--- src/rtl/mips_pkg.sv ---
// Shared types and defaults for the memory arbiter: FSM states, grant encoding
// and the default memory latency.
package mips_pkg;

    typedef enum logic [1:0] {
        IDLE = 2'd0,
        BUSY = 2'd1,
        ACK  = 2'd2
    } state_t;

    typedef enum logic {
        GNT_IF = 1'b0,
        GNT_D  = 1'b1
    } gnt_t;

    localparam int MEM_LAT_DEF = 2;
    localparam int LAT_CNT_W   = 4;

endpackage

--- src/rtl/mem_arbiter_if.sv ---
// Bundle of requester, memory and stall signals around the memory arbiter.
// slave = arbiter side, master = requesters plus memory model side.
interface mem_arbiter_if #(
    parameter int AW = 32
);
    // Handshake: a requester raises *_req with stable addr/we/wdata and holds
    // them until its *_ack pulses for one cycle; the ack cycle also carries
    // valid *_rdata for reads. Dropping req early does not cancel a started
    // transaction.
    logic          if_req;
    logic [AW-1:0] if_addr;
    logic [31:0]   if_rdata;
    logic          if_ack;

    logic          d_req;
    logic          d_we;
    logic [AW-1:0] d_addr;
    logic [31:0]   d_wdata;
    logic [31:0]   d_rdata;
    logic          d_ack;

    logic          mem_en;
    logic          mem_we;
    logic [AW-1:0] mem_addr;
    logic [31:0]   mem_wdata;
    logic [31:0]   mem_rdata;

    logic          if_stall;
    logic          d_stall;

    modport slave (
        input  if_req, if_addr, d_req, d_we, d_addr, d_wdata, mem_rdata,
        output if_rdata, if_ack, d_rdata, d_ack,
        output mem_en, mem_we, mem_addr, mem_wdata, if_stall, d_stall
    );

    modport master (
        output if_req, if_addr, d_req, d_we, d_addr, d_wdata, mem_rdata,
        input  if_rdata, if_ack, d_rdata, d_ack,
        input  mem_en, mem_we, mem_addr, mem_wdata, if_stall, d_stall
    );

endinterface

--- src/rtl/mem_arb_lat_cnt.sv ---
// Memory latency down-counter: load has priority over decrement; zero flags
// the last BUSY cycle.
module mem_arb_lat_cnt #(
    parameter int W = 4
) (
    input  logic         clk,
    input  logic         reset,
    input  logic         load,
    input  logic [W-1:0] load_val,
    input  logic         dec,
    output logic         zero
);

    logic [W-1:0] cnt_q, cnt_d;

    always_comb begin
        cnt_d = cnt_q;
        if (load) begin
            cnt_d = load_val;
        end else if (dec && (cnt_q != '0)) begin
            cnt_d = cnt_q - 1'b1;
        end
    end

    always_ff @(posedge clk or posedge reset) begin
        if (reset) begin
            cnt_q <= '0;
        end else begin
            cnt_q <= cnt_d;
        end
    end

    assign zero = (cnt_q == '0);

endmodule

--- src/rtl/mem_arbiter.sv ---
// Two-requester (instruction fetch / data) arbiter onto one memory port.
// Define MEM_ARB_RR_EN for round-robin on collisions; otherwise data wins.
module mem_arbiter
    import mips_pkg::*;
#(
    parameter int MEM_LAT = MEM_LAT_DEF,
    parameter int AW      = 32
) (
    input  logic           clk,
    input  logic           reset,
    mem_arbiter_if.slave   bus,
    output state_t         dbg_state
);

    state_t        state_q, state_d;
    gnt_t          gnt_q, gnt_d;
    logic [AW-1:0] addr_q, addr_d;
    logic          we_q, we_d;
    logic [31:0]   wdata_q, wdata_d;
    logic [31:0]   if_rdata_q, if_rdata_d;
    logic [31:0]   d_rdata_q, d_rdata_d;

    logic          any_req;
    logic          launch;
    gnt_t          pick;
    logic          cnt_load, cnt_dec, cnt_zero;

`ifdef MEM_ARB_RR_EN
    gnt_t          last_q, last_d;
`endif

    assign any_req = bus.if_req | bus.d_req;

    always_comb begin
        pick = GNT_D;
        if (bus.if_req && bus.d_req) begin
`ifdef MEM_ARB_RR_EN
            pick = (last_q == GNT_D) ? GNT_IF : GNT_D;
`else
            pick = GNT_D;
`endif
        end else if (bus.if_req) begin
            pick = GNT_IF;
        end
    end

    always_comb begin
        state_d    = state_q;
        gnt_d      = gnt_q;
        addr_d     = addr_q;
        we_d       = we_q;
        wdata_d    = wdata_q;
        if_rdata_d = if_rdata_q;
        d_rdata_d  = d_rdata_q;
        cnt_load   = 1'b0;
        cnt_dec    = 1'b0;
        launch     = 1'b0;
`ifdef MEM_ARB_RR_EN
        last_d     = last_q;
`endif
        case (state_q)
            IDLE: launch = any_req;
            BUSY: begin
                if (cnt_zero) begin
                    state_d = ACK;
                    if (gnt_q == GNT_IF) begin
                        if_rdata_d = bus.mem_rdata;
                    end else if (!we_q) begin
                        d_rdata_d = bus.mem_rdata;
                    end
                end else begin
                    cnt_dec = 1'b1;
                end
            end
            ACK: begin
                // Re-arbitrate here so back-to-back requests skip IDLE.
                launch  = any_req;
                state_d = IDLE;
            end
            default: state_d = IDLE;
        endcase

        if (launch) begin
            state_d  = BUSY;
            gnt_d    = pick;
            cnt_load = 1'b1;
            addr_d   = (pick == GNT_D) ? bus.d_addr : bus.if_addr;
            we_d     = (pick == GNT_D) & bus.d_we;
            wdata_d  = (pick == GNT_D) ? bus.d_wdata : '0;
`ifdef MEM_ARB_RR_EN
            last_d   = pick;
`endif
        end
    end

    always_ff @(posedge clk or posedge reset) begin
        if (reset) begin
            state_q    <= IDLE;
            gnt_q      <= GNT_D;
            addr_q     <= '0;
            we_q       <= 1'b0;
            wdata_q    <= '0;
            if_rdata_q <= '0;
            d_rdata_q  <= '0;
`ifdef MEM_ARB_RR_EN
            last_q     <= GNT_D;
`endif
        end else begin
            state_q    <= state_d;
            gnt_q      <= gnt_d;
            addr_q     <= addr_d;
            we_q       <= we_d;
            wdata_q    <= wdata_d;
            if_rdata_q <= if_rdata_d;
            d_rdata_q  <= d_rdata_d;
`ifdef MEM_ARB_RR_EN
            last_q     <= last_d;
`endif
        end
    end

    mem_arb_lat_cnt #(.W(LAT_CNT_W)) u_lat_cnt (
        .clk      (clk),
        .reset    (reset),
        .load     (cnt_load),
        .load_val (LAT_CNT_W'(MEM_LAT - 1)),
        .dec      (cnt_dec),
        .zero     (cnt_zero)
    );

    assign bus.mem_en    = (state_q == BUSY);
    assign bus.mem_we    = (state_q == BUSY) & we_q;
    assign bus.mem_addr  = addr_q;
    assign bus.mem_wdata = wdata_q;
    assign bus.if_ack    = (state_q == ACK) & (gnt_q == GNT_IF);
    assign bus.d_ack     = (state_q == ACK) & (gnt_q == GNT_D);
    assign bus.if_rdata  = if_rdata_q;
    assign bus.d_rdata   = d_rdata_q;
    assign bus.if_stall  = bus.if_req & ~bus.if_ack;
    assign bus.d_stall   = bus.d_req & ~bus.d_ack;
    assign dbg_state     = state_q;

endmodule

--- src/flat_wrapper.sv ---
// flat-port wrapper written by rule: the top's interface ports become plain ports
module mem_arbiter_flat import mips_pkg::*;
#(
    parameter int MEM_LAT = MEM_LAT_DEF,
    parameter int AW      = 32
)
  (clk, reset, dbg_state, bus_if_req, bus_if_addr, bus_d_req, bus_d_we, bus_d_addr, bus_d_wdata, bus_mem_rdata, bus_if_rdata, bus_if_ack, bus_d_rdata, bus_d_ack, bus_mem_en, bus_mem_we, bus_mem_addr, bus_mem_wdata, bus_if_stall, bus_d_stall);
  mem_arbiter_if #(.AW(AW)) bus_i ();
  input  logic clk;
  input  logic reset;
  output state_t dbg_state;
  input wire logic [$bits(bus_i.if_req)-1:0] bus_if_req;
  input wire logic [$bits(bus_i.if_addr)-1:0] bus_if_addr;
  input wire logic [$bits(bus_i.d_req)-1:0] bus_d_req;
  input wire logic [$bits(bus_i.d_we)-1:0] bus_d_we;
  input wire logic [$bits(bus_i.d_addr)-1:0] bus_d_addr;
  input wire logic [$bits(bus_i.d_wdata)-1:0] bus_d_wdata;
  input wire logic [$bits(bus_i.mem_rdata)-1:0] bus_mem_rdata;
  output wire logic [$bits(bus_i.if_rdata)-1:0] bus_if_rdata;
  output wire logic [$bits(bus_i.if_ack)-1:0] bus_if_ack;
  output wire logic [$bits(bus_i.d_rdata)-1:0] bus_d_rdata;
  output wire logic [$bits(bus_i.d_ack)-1:0] bus_d_ack;
  output wire logic [$bits(bus_i.mem_en)-1:0] bus_mem_en;
  output wire logic [$bits(bus_i.mem_we)-1:0] bus_mem_we;
  output wire logic [$bits(bus_i.mem_addr)-1:0] bus_mem_addr;
  output wire logic [$bits(bus_i.mem_wdata)-1:0] bus_mem_wdata;
  output wire logic [$bits(bus_i.if_stall)-1:0] bus_if_stall;
  output wire logic [$bits(bus_i.d_stall)-1:0] bus_d_stall;
  assign bus_i.if_req = bus_if_req;
  assign bus_i.if_addr = bus_if_addr;
  assign bus_i.d_req = bus_d_req;
  assign bus_i.d_we = bus_d_we;
  assign bus_i.d_addr = bus_d_addr;
  assign bus_i.d_wdata = bus_d_wdata;
  assign bus_i.mem_rdata = bus_mem_rdata;
  assign bus_if_rdata = bus_i.if_rdata;
  assign bus_if_ack = bus_i.if_ack;
  assign bus_d_rdata = bus_i.d_rdata;
  assign bus_d_ack = bus_i.d_ack;
  assign bus_mem_en = bus_i.mem_en;
  assign bus_mem_we = bus_i.mem_we;
  assign bus_mem_addr = bus_i.mem_addr;
  assign bus_mem_wdata = bus_i.mem_wdata;
  assign bus_if_stall = bus_i.if_stall;
  assign bus_d_stall = bus_i.d_stall;
  mem_arbiter #(.MEM_LAT(MEM_LAT), .AW(AW)) u_core (.clk(clk), .reset(reset), .bus(bus_i), .dbg_state(dbg_state));
endmodule
--- config.mk ---
export PLATFORM = asap7
export DESIGN_NAME = mem_arbiter_flat
export DESIGN_NICKNAME = d
export VERILOG_FILES = /design/src/rtl/mips_pkg.sv /design/src/rtl/mem_arbiter_if.sv /design/src/rtl/mem_arb_lat_cnt.sv /design/src/rtl/mem_arbiter.sv /design/src/flat_wrapper.sv
export SDC_FILE = /design/constraint.sdc
export NUM_CORES = 1
export LEC_CHECK = 0
export BUFFER_PORTS_ARGS = -buffer_cell BUFx2_ASAP7_75t_R
export CAP_MARGIN = 30
export CORE_MARGIN = 0.5
export CORE_UTILIZATION = 46
export CORNER = BC
export DETAILED_ROUTE_END_ITERATION = 8
export PLACE_DENSITY = 0.9
export SYNTH_ARGS = -nofsm -noshare
export SYNTH_HDL_FRONTEND = slang
export SYNTH_SLANG_ARGS = --single-unit
--- constraint.sdc ---
# times in ps, capacitances in fF
create_clock -name clk -period 400 [get_ports clk]
set_clock_uncertainty 10 [all_clocks]
set_input_delay 60 -clock clk [delete_from_list [all_inputs] [get_ports clk]]
set_output_delay 60 -clock clk [all_outputs]
set_load 2 [all_outputs]
==> flow_summary_export.csv, run 1 <==
group,metric,value,unit
die,fp.dieH,15.4,um
clocking,htree_levels,4,
synthesis,synth-seq-cells,136,
power,p_per_area,23700,nW/um^2
routing,drtPass1Iterations,4,
grt,m4_usage,5.84,%
final_layout,fillCellCount,1052,
setup_path,setup.worst_path.end,"bus_d_stall",
final_layout,fin_nets,1167,
routing,route.m3.wl,1.00,mm
setup_path,regToRegSetupSlack,148,ps
setup_path,critPathMaxFanout,36,
routing,wire_per_inst,1.84,um
power,power,3020,uW
setup_path,regToRegStartpoint,"u_core.u_lat_cnt.cnt_q[0]",
sta,fin_crit_sh,69.7,%
clocking,cts.sinks,136,
die,core,206,um^2
synthesis,yosys_warnings,1,
final_layout,layout-drive-gt1-share,50.0,%
die,io_pins,269,
clocking,cts_setup_buffers,0,
sta,layout_min_cycle_time,279,ps
synthesis,netlist_area,95.7,um^2
die,rows,53,
grt,overflow,0,
grt,grt_start_max_net_pins,68,
grt,first_global_vias,6982,
die,die_w,15.4,um
clocking,cts_root_buffer,"BUFx4",
die,dieArea,238,um^2
power,p_leak,0.0640,uW
setup_path,critPathKind,"register to output pin",
sta,rsz0062_at_grt,"no",
setup_path,crit_path_start,"u_core.dbg_state[0]",
routing,remaining_drc_errors,0,
routing,ant_nets,0,
power,peakVddDrop,6.14,mV
grt,use_m2,23.9,%
final_layout,diodes,0,
synthesis,syn_avg_cell_area,0.150,um^2
grt,grt_util_m3,20.6,%
grt,track_usage,10.9,%
place,dp.cells,1110,
final_layout,finish.instance_area,127,um^2
clocking,insertion_delay,61,ps
routing,vias,7343,
worst_hold_path,holdCritPathClass,"input pin to register",
clocking,cts_tree,"done",
place,routabilityCongestion,0.563,
routing,wl_m4,347,um
sta,tns,0,ps
routing,viasPerCell,6.37,
routing,drtIter0Drc,198,
place,place_ws,121,ps
job,drv_cap,0,
sta,final-hold-violation-count,0,
sta,setup_ws,121,ps
sta,relSlewSlack,42.1,%
place,place_area,121,um^2
synthesis,synth-main-ff-cell,"DFFASRHQNx1",
grt,busiest_layer,"M2",
synthesis,netlist_instances,638,
setup_path,reg2regPathDepth,4,
place,io_buffers,268,
sta,tightest_slew,185,ps
die,floorplan.initialDensity,46.6,%
final_layout,area_delta_synth_final,32.9,%
clocking,hold_buffers,0,
final_layout,finalNonFillerCells,1152,
place,dp_hpwl,1.54,mm
setup_path,start_kind,"register",
grt,grt_pass1_wl,3.38,mm
setup_path,cp.arrival,209,ps
sta,max_freq,3580,MHz
routing,totalWireLength,2.11,mm
synthesis,ys_seq_area_share,53.9,%
synthesis,synthArstFlopShare,100,%
clocking,cts.repair.resized,0,
sta,setup_violations,0,
clocking,numCtsBuffers,17,
clocking,clkSlewWorstSetupHoldPaths,12,ps
sta,slew_violations,0,
outcome,status,"completed",
setup_path,timing.rr.end,"u_core.bus.if_rdata[14]",
routing,m2Wirelength,677,um
setup_path,cp-end-kind,"output pin",
synthesis,synth_cell_types,28,
setup_path,cp.required,330,ps
clocking,ctsLongestPathBuffers,2,
==> critical path, stage by stage, from the launching register on <==
cell and delay, ps:
DFFASRHQNx1 47, BUFx3 39, AND3x1 34, NOR2x1 9, BUFx2 18
==> power breakdown <==
part | leakage [uW] | internal (uW) | switching, uW
clock | 0.00481 | 326 | 212
sequential | 0.0162 | 882 | 178
combinational | 0.0429 | 764 | 657
total | 0.0640 | 1970 | 1050
==> final cells by class <==
class,count,area [um^2],area share (%)
flip-flops and latches,136,51.6,40.5
repair buffers,287,21.4,16.8
tie cells,136,5.95,4.68
well taps,106,3.09,2.43
multi-input cells,317,30.7,24.2
clock inverters,8,0.714,0.562
inverters,139,9.24,7.27
clock buffers,23,4.53,3.56
==> Yosys cell counts (2+ instances only) <==
cell | count | area, um^2
OR3x1 | 34 | 2.97
BUFx3 | 3 | 0.262
AND4x2 | 2 | 0.233
INVx1 | 105 | 4.59
OR2x2 | 64 | 5.60
INVx8 | 30 | 4.37
BUFx2 | 30 | 2.19
AND3x1 | 5 | 0.437
DFFASRHQNx1 | 136 | 51.6
OA21x2 | 99 | 10.1
NAND2x1 | 2 | 0.175
BUFx6f | 11 | 1.60
NOR2x1 | 3 | 0.262
AO21x1 | 66 | 5.77
AO32x1 | 33 | 3.85
INVx2 | 3 | 0.175
==> per-stage QoR <==
| stage | util [%] | hold slack [ps] |
|---|---|---|
| finish | 61.9 | 3.24 |
| global route | 61.9 | 0.0432 |
| CTS | 61.5 | 1.21 |
| detailed placement | 58.9 | 31.3 |
| global placement | 58.8 | 30.5 |
| floorplan | - | 28.6 |
==> registers in the layout, summed over array words and instances, names as in the netlist <==
name	count
u_core.bus.if_rdata	32
u_core.bus.mem_wdata	32
u_core.gnt_q	1
u_core.we_q	1
u_core.bus.d_rdata	32
u_core.bus.mem_addr	32
u_core.dbg_state	2
u_core.u_lat_cnt.cnt_q	4
==> cells by family (layout without fill, tap and decap cells) <==
group | after synthesis | in the layout | share of synthesized area, %
buf+inv | 184 | 457 | 14.0
flops | 136 | 136 | 53.9
compound gates | 201 | 201 | 21.0
other cells | 1 | 136 | 0.0457
simple gates | 116 | 116 | 11.1
==> worst min-delay path by stage <==
stage	slack, ps	startpoint	depth (start not counted)	end
3_5_place_dp	31	u_core.u_lat_cnt.cnt_q[3]	1	u_core.u_lat_cnt.cnt_q[2]
3_3_place_gp	31	u_core.u_lat_cnt.cnt_q[3]	1	u_core.u_lat_cnt.cnt_q[2]
4_1_cts	1	reset	2	u_core.bus.if_rdata[29]
2_1_floorplan	29	u_core.u_lat_cnt.cnt_q[3]	1	u_core.u_lat_cnt.cnt_q[2]
6_report	3	bus_d_wdata[23]	2	u_core.bus.mem_wdata[23]
5_1_grt	0.04	bus_d_wdata[21]	2	u_core.bus.mem_wdata[21]
==> layout by cell type (no fill, tap or decap), types with 3 or more instances in the layout <==
master,n
AND3x1,5
AO21x1,66
AO32x1,33
BUFx10,16
BUFx2,279
BUFx3,5
BUFx8,4
DFFASRHQNx1,136
INVx1,104
INVx2,3
INVx3,5
INVx5,4
INVx8,30
NOR2x1,3
OA21x2,99
OR2x2,64
OR3x1,34
TIEHIx1,136
==> layer usage <==
layer / part of all wire (%) / vias up
M1: - / 2717
M2: 32 / 3810
M3: 47 / 686
M4: 16 / 130
M5: 4.2 / 0
M6: 0 / 0
M7: 0 / -
Power figures use the tool's default switching activity.
==> run 2: changes to the inputs <==
--- a/config.mk
+++ b/config.mk
@@ -8,10 +8,10 @@
 export BUFFER_PORTS_ARGS = -buffer_cell BUFx2_ASAP7_75t_R
 export CAP_MARGIN = 30
 export CORE_MARGIN = 0.5
-export CORE_UTILIZATION = 46
+export CORE_UTILIZATION = 51
 export CORNER = BC
 export DETAILED_ROUTE_END_ITERATION = 8
-export PLACE_DENSITY = 0.9
+export PLACE_DENSITY = 0.94
 export SYNTH_ARGS = -nofsm -noshare
 export SYNTH_HDL_FRONTEND = slang
 export SYNTH_SLANG_ARGS = --single-unit
==> constraint.sdc (replaced) <==
# times in ps, capacitances in fF
create_clock -name clk -period 281 [get_ports clk]
set_clock_uncertainty 10 [all_clocks]
set_input_delay 42.15 -clock clk [delete_from_list [all_inputs] [get_ports clk]]
set_output_delay 42.15 -clock clk [all_outputs]
set_load 2 [all_outputs]
==> run 2 against run 1 <==
Worst setup slack worse by 110 ps. Hold slack worse by 3.2 ps. First-iteration DRC count grew 15%. Final area up 7.6%. Clock power up 39%. Combinational power up 48%. Routed wire length rose by 14%. Power increased by 44%. Register-to-register slack worse by 99 ps. Global-route usage up 2.8 points. Largest cell class unchanged. Largest power group unchanged. Highest routed layer unchanged.
==> flow_summary_export.csv, run 2 (synthesis results as in run 1) <==
group,metric,value,unit
outcome,status,"completed",
clocking,ctsLongestPathBuffers,2,
place,io_buffers,268,
power,p_switching,1560,uW
final_layout,fillCellCount,777,
sta,layout_min_cycle_time,267,ps
routing,drtPass1Iterations,4,
power,seq_power_share,34.8,%
die,die_w,14.7,um
worst_hold_path,holdCritStartpoint,"bus_d_addr[9]",
worst_hold_path,hold_end,"u_core.bus.mem_addr[9]",
power,p_int,2800,uW
power,pwr-share-comb,48.1,%
final_layout,area_delta_synth_final,43.0,%
routing,m2Wirelength,719,um
clocking,htree_levels,4,
setup_path,cp.arrival,215,ps
final_layout,layout_commonest_cell,"BUFx2",
grt,grt_pass1_wl,3.73,mm
setup_path,critPathSlowestCell,"DFFASRHQNx1",
die,core,184,um^2
setup_path,critPathKind,"register to output pin",
power,p_leak,0.0696,uW
routing,viasPerCell,6.41,
routing,wl_m4,394,um
final_layout,diodes,0,
sta,fin_crit_sh,95.1,%
setup_path,max_stage_delay,48,ps
setup_path,critPathMaxFanout,36,
place,dp_hpwl,1.60,mm
clocking,numCtsBuffers,17,
routing,vias,8222,
setup_path,regToRegStartpoint,"u_core.u_lat_cnt.cnt_q[0]",
sta,rsz0062_at_grt,"no",
sta,slew_violations,0,
place,routabilityCongestion,0.581,
clocking,clkSlewWorstSetupHoldPaths,12,ps
sta,setup_violations,0,
clocking,cts_root_buffer,"BUFx4",
routing,route.m3.wl,1.21,mm
grt,grt_start_max_net_pins,67,
power,p_per_area,31900,nW/um^2
job,drv_cap,0,
routing,remaining_drc_errors,0,
sta,tns,0,ps
setup_path,start_kind,"register",
routing,totalWireLength,2.41,mm
routing,ant_nets,0,
die,fp.dieH,14.7,um
power,peakVddDrop,9.27,mV
sta,relSlewSlack,59.5,%
power,power.share.clock,17.1,%
worst_hold_path,holdPathStages,4,
routing,drtIter0Drc,227,
grt,first_global_vias,7856,
setup_path,regToRegSetupSlack,49,ps
die,floorplan.initialDensity,52.1,%
setup_path,critical_path.cell_chain,"BUFx3 > AND3x1 > NOR2x1 > BUFx2",
setup_path,cp.required,229,ps
final_layout,fin_nets,1302,
die,io_pins,269,
clocking,cts_setup_buffers,0,
clocking,cts_tree,"done",
die,rows,50,
sta,tightest_slew,130,ps
sta,max_freq,3740,MHz
sta,fin_hold_ws,0.00231,ps
power,power,4360,uW
worst_hold_path,holdCritPathClass,"input pin to register",
clocking,insertion_delay,61,ps
setup_path,cp-end-kind,"output pin",
setup_path,reg2regPathDepth,4,
sta,final-hold-violation-count,0,
clocking,cts.sinks,136,
final_layout,layout-drive-gt1-share,55.8,%
grt,track_usage,13.7,%
final_layout,layout_common_cells,"411 x BUFx2, 136 x DFFASRHQNx1, 136 x TIEHIx1",
power,p_sw_share,35.8,%
setup_path,timing.rr.end,"u_core.bus.if_rdata[14]",
die,dieArea,216,um^2
grt,overflow,0,
routing,wire_per_inst,1.88,um
-- run 2: power groups by stage --
stage / clock network (uW) / registers [uW] / logic (uW)
floorplan: 0 / 1510 / 1540
global placement: 0 / 1520 / 2000
detailed placement: 0 / 1530 / 2030
CTS: 747 / 1520 / 2080
global route: 773 / 1530 / 2170
finish: 746 / 1520 / 2100
-- run 2: layout make-up --
cell class | instances | area (um^2) | area share, %
clock buffer | 20 | 3.95 | 2.89
clock inverter | 12 | 1.31 | 0.959
inverter | 139 | 9.24 | 6.76
multi-input combinational | 317 | 30.7 | 22.5
sequential | 136 | 51.6 | 37.7
tap | 100 | 2.92 | 2.13
tie | 136 | 5.95 | 4.35
timing repair buffer | 422 | 31.2 | 22.8
-- run 2: worst max path at each step --
stage / startpoint / endpoint / cells after the start
floorplan: reset / u_core.gnt_q / 1
global placement: u_core.u_lat_cnt.cnt_q[0] / u_core.bus.d_rdata[16] / 4
detailed placement: u_core.u_lat_cnt.cnt_q[0] / u_core.bus.d_rdata[13] / 4
CTS: u_core.dbg_state[0] / bus_if_stall / 4
global route: u_core.dbg_state[0] / bus_if_stall / 4
finish: u_core.dbg_state[0] / bus_if_stall / 4
-- run 2: timing repair --
item | in CTS | in global routing
gates resized for setup | 0 | 0
endpoints found under the hold margin | 135 | 11
hold buffers | 132 | 11
-- run 2: per-stage QoR --
step / cell area, um^2 / instances / util, % / setup slack, ps
after CTS: 136 / 1271 / 74.0 / 16.5
after floorplan: 102 / 773 / - / 49.4
final: 137 / 1282 / 74.5 / 13.7
after detailed placement: 121 / 1107 / 65.9 / 57.4
after global placement: 121 / 1107 / 65.9 / 60.3
after global routing: 137 / 1282 / 74.5 / 7.08
-- run 2: critical path: cells and delay by family (launching register included) --
family | cells | cell delay [ps]
and+or+nand+nor | 2 | 43
DFF | 1 | 48
buffers and inverters | 2 | 58
-- run 2: layer usage --
metal	GRT usage, %	up-vias	share of wire [%]
M1	-	2988	-
M2	30.2	4247	30
M3	28.0	847	50
M4	5.53	140	16
M5	3.56	0	3.7
M6	0	0	0
M7	0	-	0
==> run 3: changes to the inputs <==
--- a/config.mk
+++ b/config.mk
@@ -8,10 +8,10 @@
 export BUFFER_PORTS_ARGS = -buffer_cell BUFx2_ASAP7_75t_R
 export CAP_MARGIN = 30
 export CORE_MARGIN = 0.5
-export CORE_UTILIZATION = 51
+export CORE_UTILIZATION = 55
 export CORNER = BC
 export DETAILED_ROUTE_END_ITERATION = 8
-export PLACE_DENSITY = 0.94
+export PLACE_DENSITY = 0.95
 export SYNTH_ARGS = -nofsm -noshare
 export SYNTH_HDL_FRONTEND = slang
 export SYNTH_SLANG_ARGS = --single-unit
==> constraint.sdc (replaced) <==
# times in ps, capacitances in fF
create_clock -name clk -period 330 [get_ports clk]
set_clock_uncertainty 10 [all_clocks]
set_input_delay 49.5 -clock clk [delete_from_list [all_inputs] [get_ports clk]]
set_output_delay 49.5 -clock clk [all_outputs]
set_load 2 [all_outputs]
==> run 3 against run 2 <==
The flow now finishes with violations (hold timing). Global-route usage is 0.36 points higher. Routed wire length is 6.5% lower. Sequential power is 15% lower. Largest cell class unchanged. Highest routed layer is now M6.
==> flow_summary_export.csv, run 3 (synthesis results as in run 1) <==
group,metric,value,unit
final_layout,layout_commonest_cell,"BUFx2",
sta,relSlewSlack,55.7,%
place,io_buffers,268,
clocking,hold_buffers,65,
die,io_pins,269,
grt,overflow,0,
routing,remaining_drc_errors,0,
clocking,ctsLongestPathBuffers,2,
final_layout,layout_common_cells,"336 x BUFx2, 136 x DFFASRHQNx1, 136 x TIEHIx1",
clocking,htree_levels,4,
outcome,status,"finished, violations left",
sta,fin_hold_ws,-0.505,ps
power,seq_power_share,35.4,%
die,dieArea,201,um^2
setup_path,max_stage_delay,48,ps
power,power.share.clock,16.7,%
setup_path,start_kind,"register",
routing,vias,7786,
power,pwr-share-comb,47.9,%
final_layout,area_delta_synth_final,36.2,%
power,p_per_area,28000,nW/um^2
routing,drtPass1Iterations,4,
setup_path,reg2regPathDepth,4,
sta,rsz0062_at_grt,"no",
sta,tightest_slew,142,ps
routing,drtIter0Drc,152,
sta,max_freq,3570,MHz
power,p_int,2360,uW
clocking,cts_tree,"done",
setup_path,cp.required,271,ps
routing,m2Wirelength,664,um
routing,wl_m4,386,um
routing,ant_nets,0,
job,drv_cap,0,
clocking,cts.sinks,136,
setup_path,regToRegStartpoint,"u_core.u_lat_cnt.cnt_q[0]",
place,dp_hpwl,1.53,mm
sta,tns,0,ps
die,fp.dieH,14.2,um
setup_path,regToRegSetupSlack,96,ps
place,routabilityCongestion,0.598,
worst_hold_path,holdCritPathClass,"input pin to async pin",
power,p_leak,0.0657,uW
final_layout,fin_nets,1224,
setup_path,cp-end-kind,"output pin",
clocking,numCtsBuffers,17,
setup_path,cp.arrival,221,ps
final_layout,finish.utilization,76.7,%
routing,totalWireLength,2.25,mm
sta,layout_min_cycle_time,280,ps
die,die_w,14.2,um
routing,viasPerCell,6.49,
final_layout,diodes,0,
die,core,170,um^2
die,rows,48,
power,p_switching,1290,uW
final_layout,layout-drive-gt1-share,52.6,%
power,power,3650,uW
setup_path,critPathSlowestCell,"DFFASRHQNx1",
power,p_sw_share,35.4,%
grt,first_global_vias,7504,
die,floorplan.initialDensity,56.3,%
setup_path,critPathKind,"register to output pin",
clocking,cts_root_buffer,"BUFx4",
power,peakVddDrop,8.36,mV
sta,final-hold-violation-count,1,
grt,track_usage,14.0,%
sta,fin_crit_sh,84.9,%
clocking,clkSlewWorstSetupHoldPaths,11,ps
setup_path,timing.rr.end,"u_core.bus.d_rdata[13]",
clocking,cts.repair.resized,0,
routing,route.m3.wl,1.09,mm
clocking,insertion_delay,61,ps
outcome,violations,"hold timing",
grt,grt_start_max_net_pins,67,
clocking,cts_setup_buffers,0,
sta,setup_violations,0,
setup_path,critPathMaxFanout,36,
sta,slew_violations,0,
grt,grt_pass1_wl,3.57,mm
setup_path,critical_path.cell_chain,"BUFx3 > AND3x1 > NOR2x1 > BUFx2",
routing,wire_per_inst,1.88,um
[run 3: layer usage]
metal	global-route usage [%]	vias up	share of wire, %
M4	6.93	139	17
M6	0	0	0.27
M3	27.6	798	49
M5	4.24	2	4.5
M2	30.7	4015	29
M7	0	-	0
M1	-	2832	-
[run 3: through the flow]
stage	area, um^2	setup slack (ps)	cells
final	130	49.9	1200
after global routing	130	49.1	1200
after CTS	130	56.7	1199
after detailed placement	121	97.0	1102
after global placement	121	99.1	1102
after floorplan	102	91.0	773
[run 3: worst max-delay path: cells and delay by family (launching register included)]
kind	cells	cell delay (ps)
and+or+nand+nor	2	42
buffers and inverters	2	55
DFF	1	48
[run 3: area by class of cell]
| class | instances | area [um^2] |
|---|---|---|
| clock inverters | 10 | 0.846 |
| repair buffers | 344 | 25.2 |
| flip-flops and latches | 136 | 51.6 |
| well taps | 96 | 2.80 |
| inverters | 139 | 9.24 |
| multi-input cells | 317 | 30.7 |
| fillers | 711 | 39.7 |
| clock buffers | 22 | 4.04 |
| tie cells | 136 | 5.95 |
[run 3: how the worst max path moves through the flow]
| stage | from | end | slack (ps) | depth (start not counted) |
|---|---|---|---|---|
| after floorplan | reset | u_core.gnt_q | 91 | 1 |
| after global placement | bus_if_req | u_core.u_lat_cnt.cnt_q[0] | 99 | 6 |
| after detailed placement | bus_if_req | u_core.u_lat_cnt.cnt_q[0] | 97 | 6 |
| after CTS | u_core.dbg_state[0] | bus_if_stall | 57 | 4 |
| after global routing | u_core.dbg_state[0] | bus_d_stall | 49 | 4 |
| final | u_core.dbg_state[0] | bus_if_stall | 50 | 4 |
[run 3: power groups by stage]
stage	Clock, uW	Sequential (uW)	Combinational (uW)
2_1_floorplan	0	1290	1320
3_3_place_gp	0	1300	1690
3_5_place_dp	0	1300	1710
4_1_cts	615	1290	1740
5_1_grt	639	1300	1820
6_report	611	1290	1750
